[src/rtl/alu_cmd_issuer.sv]
// alu_cmd_issuer
//   Command-side initiator for the ALU. Parses UART-RX frames
//   (0xCC,A,B,FUN = load operands and execute; 0xDD,FUN = execute with the
//   stored operands), issues a one-cycle ALU_EN, waits for OUT_VALID, then
//   writes the 16-bit result to the TX FIFO, low byte first. The ALU clock
//   is enabled only while an operation is issued or in flight.
//
//   Optional feature macro: ALU_CMD_TIMEOUT_EN
//     When defined, a watchdog aborts WAIT_RES after TIMEOUT cycles without
//     OUT_VALID and pulses ERR. When undefined, ERR is tied low.
//
// Ports
//   CLK, RST          : clock (rising edge), async active-high reset
//   RX_P_DATA/RX_D_VLD: received byte and its one-cycle strobe
//   ALU_OUT/OUT_VALID : ALU result and its valid strobe
//   FIFO_FULL         : TX FIFO cannot accept a write
//   ALU_A/ALU_B       : operand registers
//   ALU_FUN           : function code ([3:2] = class)
//   ALU_EN            : one-cycle operation request
//   CLK_GATE_EN       : ALU clock enable
//   TX_P_DATA/TX_D_VLD: FIFO write data / write strobe
//   CMD_DROP          : a byte received while busy was discarded
//   ERR               : watchdog abort pulse
module alu_cmd_issuer #(
   parameter int unsigned TIMEOUT = 32
) (
   input  logic        CLK,
   input  logic        RST,
   input  logic [7:0]  RX_P_DATA,
   input  logic        RX_D_VLD,
   input  logic [15:0] ALU_OUT,
   input  logic        OUT_VALID,
   input  logic        FIFO_FULL,
   output logic [7:0]  ALU_A,
   output logic [7:0]  ALU_B,
   output logic [3:0]  ALU_FUN,
   output logic        ALU_EN,
   output logic        CLK_GATE_EN,
   output logic [7:0]  TX_P_DATA,
   output logic        TX_D_VLD,
   output logic        CMD_DROP,
   output logic        ERR
);

   typedef enum logic [2:0] {
      IDLE, GET_A, GET_B, GET_FUN, ISSUE, WAIT_RES, SEND_LO, SEND_HI
   } state_t;

   state_t      state, next_state;
   logic [15:0] result;
   logic        timeout_hit;
   logic        busy;
   logic        alu_en_d, gate_d, tx_vld_d, drop_d;
   logic [7:0]  tx_data_d;

`ifdef ALU_CMD_TIMEOUT_EN
   localparam int unsigned CW_MIN = $clog2(TIMEOUT + 1);
   localparam int unsigned CW     = (CW_MIN > 8) ? CW_MIN : 8;
   localparam logic [CW-1:0] LAST = CW'(TIMEOUT - 1);

   logic [CW-1:0] wd_cnt;

   // Held at zero outside WAIT_RES, so it starts from zero on every entry.
   always_ff @(posedge CLK or posedge RST) begin
      if (RST)
         wd_cnt <= '0;
      else if (state == WAIT_RES)
         wd_cnt <= wd_cnt + 1'b1;
      else
         wd_cnt <= '0;
   end

   // A result arriving in the last cycle still wins over the abort.
   always_comb timeout_hit = (state == WAIT_RES) && !OUT_VALID && (wd_cnt == LAST);

   always_ff @(posedge CLK or posedge RST) begin
      if (RST)
         ERR <= 1'b0;
      else
         ERR <= timeout_hit;
   end
`else
   always_comb timeout_hit = 1'b0;
   assign ERR = 1'b0;

   // TIMEOUT only matters to the watchdog build.
   logic unused_timeout;
   assign unused_timeout = (TIMEOUT != 0);
`endif

   // State register
   always_ff @(posedge CLK or posedge RST) begin
      if (RST)
         state <= IDLE;
      else
         state <= next_state;
   end

   // Next-state logic
   always_comb begin
      next_state = state;
      case (state)
         IDLE: begin
            if (RX_D_VLD && RX_P_DATA == 8'hCC)
               next_state = GET_A;
            else if (RX_D_VLD && RX_P_DATA == 8'hDD)
               next_state = GET_FUN;
         end
         GET_A:    if (RX_D_VLD) next_state = GET_B;
         GET_B:    if (RX_D_VLD) next_state = GET_FUN;
         GET_FUN:  if (RX_D_VLD) next_state = ISSUE;
         ISSUE:    next_state = WAIT_RES;
         WAIT_RES: begin
            if (OUT_VALID)
               next_state = SEND_LO;
            else if (timeout_hit)
               next_state = IDLE;
         end
         SEND_LO:  if (!FIFO_FULL) next_state = SEND_HI;
         SEND_HI:  if (!FIFO_FULL) next_state = IDLE;
         default:  next_state = IDLE;
      endcase
   end

   // Output logic: next values of the registered outputs. ALU_EN and
   // CLK_GATE_EN are derived from next_state so the registered copies line
   // up with the cycles spent in ISSUE / WAIT_RES.
   always_comb begin
      busy      = (state == ISSUE) || (state == WAIT_RES) ||
                  (state == SEND_LO) || (state == SEND_HI);
      alu_en_d  = (next_state == ISSUE);
      gate_d    = (next_state == ISSUE) || (next_state == WAIT_RES);
      tx_vld_d  = ((state == SEND_LO) || (state == SEND_HI)) && !FIFO_FULL;
      tx_data_d = (state == SEND_HI) ? result[15:8] : result[7:0];
      drop_d    = busy && RX_D_VLD;
   end

   // Output and datapath registers
   always_ff @(posedge CLK or posedge RST) begin
      if (RST) begin
         ALU_A       <= '0;
         ALU_B       <= '0;
         ALU_FUN     <= '0;
         ALU_EN      <= 1'b0;
         CLK_GATE_EN <= 1'b0;
         TX_P_DATA   <= '0;
         TX_D_VLD    <= 1'b0;
         CMD_DROP    <= 1'b0;
         result      <= '0;
      end else begin
         ALU_EN      <= alu_en_d;
         CLK_GATE_EN <= gate_d;
         TX_D_VLD    <= tx_vld_d;
         CMD_DROP    <= drop_d;
         if (tx_vld_d)
            TX_P_DATA <= tx_data_d;
         if (RX_D_VLD) begin
            case (state)
               GET_A:   ALU_A   <= RX_P_DATA;
               GET_B:   ALU_B   <= RX_P_DATA;
               GET_FUN: ALU_FUN <= RX_P_DATA[3:0];
               default: ;
            endcase
         end
         if (state == WAIT_RES && OUT_VALID)
            result <= ALU_OUT;
      end
   end

endmodule

[config.mk]
export PLATFORM = ihp-sg13g2
export DESIGN_NAME = alu_cmd_issuer
export DESIGN_NICKNAME = d
export VERILOG_FILES = /design/src/rtl/alu_cmd_issuer.sv
export SDC_FILE = /design/constraint.sdc
export NUM_CORES = 1
export LEC_CHECK = 0
export ABC_AREA = 1
export BUFFER_PORTS_ARGS = -buffer_cell sg13g2_buf_2
export CORE_MARGIN = 17
export CORE_UTILIZATION = 57
export CTS_CLUSTER_DIAMETER = 150
export CTS_CLUSTER_SIZE = 7
export DETAILED_ROUTE_END_ITERATION = 7
export PLACE_DENSITY_LB_ADDON = 0.12
export SYNTH_ARGS = -nofsm -noshare
export SYNTH_HDL_FRONTEND = slang
export SYNTH_SLANG_ARGS = --single-unit
export TNS_END_PERCENT = 30
[constraint.sdc]
create_clock -name CLK -period 2.76 [get_ports CLK]
set_input_delay 0.276 -clock CLK [delete_from_list [all_inputs] [get_ports CLK]]
set_output_delay 0.276 -clock CLK [all_outputs]
set_load 0.02 [all_outputs]
==> results of run 1 <==
==> flip-flops by register name (all words and copies together) (netlist names) <==
name and count:
result 16, ALU_A 8, ALU_B 8, TX_P_DATA 8, ALU_FUN 4, state 3
ALU_EN 1, CLK_GATE_EN 1, CMD_DROP 1, TX_D_VLD 1
==> cells by family after synthesis <==
logic type / Yosys count
simple gates: 98
compound gates: 54
flops: 51
buf+inv: 47
other cells: 1
==> through the flow <==
| step | setup slack [ps] | utilization [%] | cells | cell area, um^2 |
|---|---|---|---|---|
| after floorplan | 1380 | - | 251 | 4190 |
| after global placement | 1410 | 65.8 | 320 | 4680 |
| after detailed placement | 1400 | 65.8 | 320 | 4680 |
| after CTS | 1620 | 68.0 | 334 | 4830 |
| after global routing | 1540 | 68.0 | 334 | 4830 |
| final | 1640 | 68.0 | 334 | 4830 |
==> worst max-delay path: stages, from the launching register on <==
cell and delay [ps]:
dfrbpq_1 220, buf_1 140, nand4_1 180, buf_1 170
buf_1 160, o21ai_1 120
==> metal layers <==
layer | track usage (%) | vias up
Metal1 | - | 985
Metal3 | 12.0 | 13
Metal2 | 15.7 | 804
Metal4 | 0 | 0
Metal5 | 0 | -
==> synth_stat cells (all sizes together) <==
cell and number:
nand2 67, dfrbpq 51, o21ai 36, inv 35
a21oi 18, nor2 18, buf 12, nand3 6
nand2b 2, nor3 2, nand3b 1, nand4 1
nor2b 1, tielo 1
==> power by group <==
part / total (mW) / internal, mW / switching, mW
Combinational: 0.647 / 0.250 / 0.397
Sequential: 1.54 / 1.44 / 0.104
Clock: 0.280 / 0.125 / 0.154
Total: 2.47 / 1.82 / 0.655
==> worst max path at each step <==
| stage | from | cells after the start | endpoint | slack [ps] |
|---|---|---|---|---|
| 3_5_place_dp | RST | 5 | ALU_FUN[0] | 1400 |
| 5_1_grt | state[0] | 5 | ALU_A[7] | 1540 |
| 4_1_cts | state[0] | 5 | ALU_A[7] | 1620 |
| 2_1_floorplan | RST | 1 | ALU_A[0] | 1380 |
| 6_report | state[0] | 5 | ALU_A[7] | 1640 |
| 3_3_place_gp | RST | 5 | ALU_FUN[2] | 1410 |
==> layout make-up <==
cell class,instances,area (um^2),area share [%]
Inverter,35,196,4.05
Sequential cell,51,2500,51.7
Timing Repair Buffer,81,697,14.4
Multi-Input combinational cell,152,1280,26.4
Tie cell,1,7.26,0.150
Clock inverter,5,27.2,0.563
Clock buffer,9,131,2.70
==> impl_metrics.csv, run 1 <==
group,metric,value,unit
run_status,status,"finished clean",
clocking,cts_made_buffers,9,
die,fp.coreArea,0.00711,mm^2
setup_path,reg2reg_slack,1640,ps
power_and_ir_drop,total_power,2.47,mW
detailed_routing,dr_wl_metal3,3.40,mm
setup_path,reg2regPathDepth,5,
die,num_tap_cells,0,
die,start_util,59.0,%
sta,rsz0062_at_grt,"false",
detailed_routing,viasPerCell,5.40,
clocking,htreeDepth,3,
die,die_h,120,um
clocking,cts_root_buf,"buf_4",
logic_synthesis,muxShareOfSynthArea,0,%
power_and_ir_drop,ir_worst_vdd,4.24,mV
global_routing,grt_first_pass_wirelength,10.9,mm
sta,finalCritPeriodShare,40.7,%
setup_path,reg2reg_from,"state[0]",
logic_synthesis,yosysSeqAreaShare,59.6,%
clocking,clkTransAtPathRegs,50,ps
logic_synthesis,synth_simple_gate_area_share,18.7,%
logic_synthesis,ys_types,22,
setup_path,critical_path_arrival,1230,ps
sta,hold_slack,213,ps
layout,layout_commonest_cell,"nand2_1",
setup_path,required,2860,ps
placement,hpwl,5.44,mm
sta,maxSlewHeadroom,91.4,%
logic_synthesis,synth_compound_area_share,11.8,%
clocking,post-cts-setup-buffers,0,
logic_synthesis,syn_area,0.00419,mm^2
setup_path,critPathLaunchType,"register",
placement,place_congestion,0.485,
min_path,worstHoldPathCells,3,
clocking,clk_latency,230,ps
global_routing,antenna_found_initial,0,
logic_synthesis,syn_area_per_cell,16.7,um^2
logic_synthesis,synthDominantCellAreaShare,59.6,%
logic_synthesis,synth.top_cells.by_area,"dfrbpq_1, nand2_1, o21ai_1, inv_1, a21oi_1",
clocking,max-clock-path-buffers,2,
die,std_cell_rows,22,
logic_synthesis,yosys_register_bits,51,
layout,antenna_cells,0,
detailed_routing,remaining_drc_errors,0,
power_and_ir_drop,cellLeakagePower,165,nW
setup_path,crit_type,"reg -> reg",
power_and_ir_drop,p_per_area,511,mW/mm^2
sta,slew_viol_final,0,
flow_run,cap_violations,0,
die,die_width,120,um
detailed_routing,wl_per_cell,20.5,um
global_routing,grt_overflow_total,0,
sta,hold_viol,0,
global_routing,grt_use_total,6.85,%
clocking,cts_tree,"built",
detailed_routing,wirelength_metal2,3.40,mm
sta,fmax,889,MHz
logic_synthesis,syn_nets,280,
layout,syn_to_final_growth,15.4,%
placement,io_buffers,60,
detailed_routing,top_layer,"Metal4",
logic_synthesis,synth-xor-area-share,0,%
global_routing,grt_max_degree,9,
logic_synthesis,synth_largest_area_cell,"dfrbpq_1",
min_path,hp-class,"in -> reg",
detailed_routing,routed_wl,6.85,mm
sta,tightest_slew,215,ps
sta,clock_skew,3.81,ps
die,pin_count,62,
layout,nets,360,
sta,finalCriticalPeriod,1120,ps
min_path,hold_path_end,"result[7]",
logic_synthesis,syn_inst,251,
clocking,cts_resized,0,
sta,drv_fanout,0,
clocking,clkSinkCount,51,
setup_path,cp_max_fo,8,
layout,final_cell_mix,"nand2_1, buf_2, dfrbpq_1, inv_1, o21ai_1",
detailed_routing,drtAntennaViolNets,0,
sta,finalSetupTns,0,ps
min_path,min_from,"ALU_OUT[7]",
global_routing,grt_pass1_vias,1904,
detailed_routing,drt_iter0_markers,70,
setup_path,r2r-end,"ALU_A[7]",
logic_synthesis,synth_comb_area_leader,"simple AND/OR/NAND/NOR gates",
detailed_routing,drt_pass1_iterations,4,
clocking,hold_buffers,0,
die,die_area,0.0143,mm^2
setup_path,endpoint_kind,"register",
layout,nFillCells,373,
logic_synthesis,yosysWarnings,1,
detailed_routing,vias,1802,
detailed_routing,metal4WireLength,54,um
layout,drive_gt1_share,24.6,%
sta,setup_viol,0,
Power figures use the tool's default switching activity.
==> inputs of run 2 (changes only) <==
--- a/config.mk
+++ b/config.mk
@@ -7,8 +7,9 @@
 export LEC_CHECK = 0
 export ABC_AREA = 1
 export BUFFER_PORTS_ARGS = -buffer_cell sg13g2_buf_2
+export CORE_ASPECT_RATIO = 0.5
 export CORE_MARGIN = 17
-export CORE_UTILIZATION = 57
+export CORE_UTILIZATION = 48
 export CTS_CLUSTER_DIAMETER = 150
 export CTS_CLUSTER_SIZE = 7
 export DETAILED_ROUTE_END_ITERATION = 7
==> constraint.sdc (replaced) <==
create_clock -name CLK -period 1.02 [get_ports CLK]
set_input_delay 0.102 -clock CLK [delete_from_list [all_inputs] [get_ports CLK]]
set_output_delay 0.102 -clock CLK [all_outputs]
set_load 0.02 [all_outputs]
==> impl_metrics.csv, run 2 (synthesized netlist as in run 1, its figures left out) <==
group,metric,value,unit
run_status,status,"finished clean",
detailed_routing,remaining_drc_errors,0,
die,num_tap_cells,0,
detailed_routing,wirelength_metal2,4.26,mm
setup_path,endpoint_kind,"register",
detailed_routing,viasPerCell,5.42,
layout,largest_reg_flops,16,
sta,clock_skew,4.80,ps
setup_path,cp_top_family,"flip-flops",
sta,finalCritPeriodShare,89.1,%
die,die_area,0.0166,mm^2
detailed_routing,routed_wl,7.84,mm
detailed_routing,drt_pass1_iterations,4,
setup_path,required,1120,ps
clocking,cts_resized,0,
clocking,max-clock-path-buffers,2,
setup_path,crit_type,"reg -> reg",
detailed_routing,wl_per_cell,22.9,um
layout,antenna_cells,0,
layout,syn_to_final_growth,17.5,%
layout,top_register,"result",
sta,rsz0062_at_grt,"false",
power_and_ir_drop,power_frac_seq,62.0,%
die,die_width,166,um
die,die_h,100,um
detailed_routing,vias,1853,
sta,hold_viol,0,
placement,io_buffers,60,
layout,final_cells,342,
flow_run,cap_violations,0,
clocking,cts_root_buf,"buf_4",
die,start_util,52.7,%
global_routing,antenna_found_initial,0,
power_and_ir_drop,ir_worst_vdd,9.36,mV
detailed_routing,drt_iter0_markers,135,
detailed_routing,drtAntennaViolNets,0,
clocking,clkSinkCount,51,
sta,drv_fanout,0,
power_and_ir_drop,internal_power,4.94,mW
die,std_cell_rows,16,
clocking,htreeDepth,3,
power_and_ir_drop,switching_share,27.1,%
detailed_routing,dr_wl_metal3,3.55,mm
global_routing,grt_overflow_total,0,
layout,nFillCells,441,
layout,layout_commonest_cell,"nand2_1",
clocking,cts_made_buffers,9,
placement,dpl.cell_count,328,
sta,maxSlewHeadroom,91.0,%
placement,hpwl,6.28,mm
layout,drive_gt1_share,26.9,%
sta,finalSetupTns,0,ps
clocking,clk_latency,240,ps
power_and_ir_drop,p_per_area,1380,mW/mm^2
clocking,hold_buffers,0,
power_and_ir_drop,pwr-share-comb,26.7,%
sta,finalCriticalPeriod,909,ps
power_and_ir_drop,cellLeakagePower,212,nW
sta,slew_viol_final,0,
sta,setup_viol,0,
sta,hold_slack,33.8,ps
global_routing,grt_pass1_vias,1956,
setup_path,worst-path-buf-inv,2,
detailed_routing,metal4WireLength,23,um
setup_path,critical_path_arrival,1010,ps
setup_path,critPathMaxStageDelay,240,ps
setup_path,cp_cell_sequence,"inv_4, nor2_2, nand2b_2, buf_1, o21ai_1",
sta,fmax,1100,MHz
setup_path,critPathLaunchType,"register",
global_routing,grt_max_degree,9,
die,fp.coreArea,0.00795,mm^2
min_path,hp-class,"in -> reg",
clocking,clkTransAtPathRegs,50,ps
sta,tightest_slew,225,ps
clocking,cts_tree,"built",
placement,place_congestion,0.532,
global_routing,grt_first_pass_wirelength,12.5,mm
setup_path,cp_max_fo,8,
die,pin_count,62,
power_and_ir_drop,clkPwrFrac,11.3,%
clocking,post-cts-setup-buffers,0,
power_and_ir_drop,p_sw,1.84,mW
layout,nets,368,
setup_path,slowest_stage,"dfrbpq_2",
layout,final_cell_mix,"nand2_1, buf_2, dfrbpq_1, inv_1, o21ai_1",
global_routing,grt_use_total,6.73,%
## run 2: cell count changes in the layout (fill, tap and decap cells not counted)
cell,previous run,this run
dfrbpq_2,0,3
buf_8,0,1
buf_1,21,23
dfrbpq_1,51,48
inv_2,0,1
buf_2,60,65
inv_1,39,38
## run 2: metal layers
metal	up-vias	track usage (%)	share of wire, %
Metal3	10	10.6	45
Metal4	0	0	0.29
Metal5	-	0	0
Metal1	1008	-	-
Metal2	835	17.5	54
## run 2: cell type report
cell class / count / area (um^2) / share of cell area [%]
clock buffers: 9 / 131 / 2.65
multi-input cells: 152 / 1280 / 25.9
flip-flops and latches: 51 / 2500 / 50.8
inverters: 35 / 198 / 4.02
tie cells: 1 / 7.26 / 0.147
clock inverters: 5 / 27.2 / 0.553
repair buffers: 89 / 780 / 15.8
## run 2: power by group through the flow
stage / sequential, mW / clock (mW) / combinational, mW
floorplan: 4.47 / 0 / 0.920
CTS: 4.20 / 0.794 / 1.83
detailed placement: 4.23 / 0 / 1.83
finish: 4.20 / 0.769 / 1.81
global placement: 4.21 / 0 / 1.76
global route: 4.28 / 0.867 / 2.02
## run 2: worst register-to-register path, stage by stage (launching register included)
cell and delay (ps):
dfrbpq_2 240, inv_4 50, nor2_2 90, nand2b_2 120, buf_1 160, o21ai_1 120
## run 2: final timing paths
check,start,end,slack [ps],cells after the start
setup / recovery,state[2],result[5],110,5
hold / removal,ALU_OUT[10],result[10],30,3
setup reg to reg,state[2],result[5],110,5
hold reg to reg,ALU_A[4],ALU_A[4],290,2
max in group asynchronous,RST,TX_P_DATA[0],520,4
min in group asynchronous,RST,ALU_A[6],140,2
## run 2: stage by stage
stage / setup slack [ps] / power [mW] / util [%] / instance area (um^2)
after floorplan: 243 / 5.39 / - / 4190
after global placement: 122 / 5.97 / 59.8 / 4760
after detailed placement: 39.7 / 6.06 / 59.8 / 4760
after CTS: 21.2 / 6.83 / 61.8 / 4920
after global routing: 6.96 / 7.17 / 61.9 / 4920
final: 111 / 6.78 / 61.9 / 4920
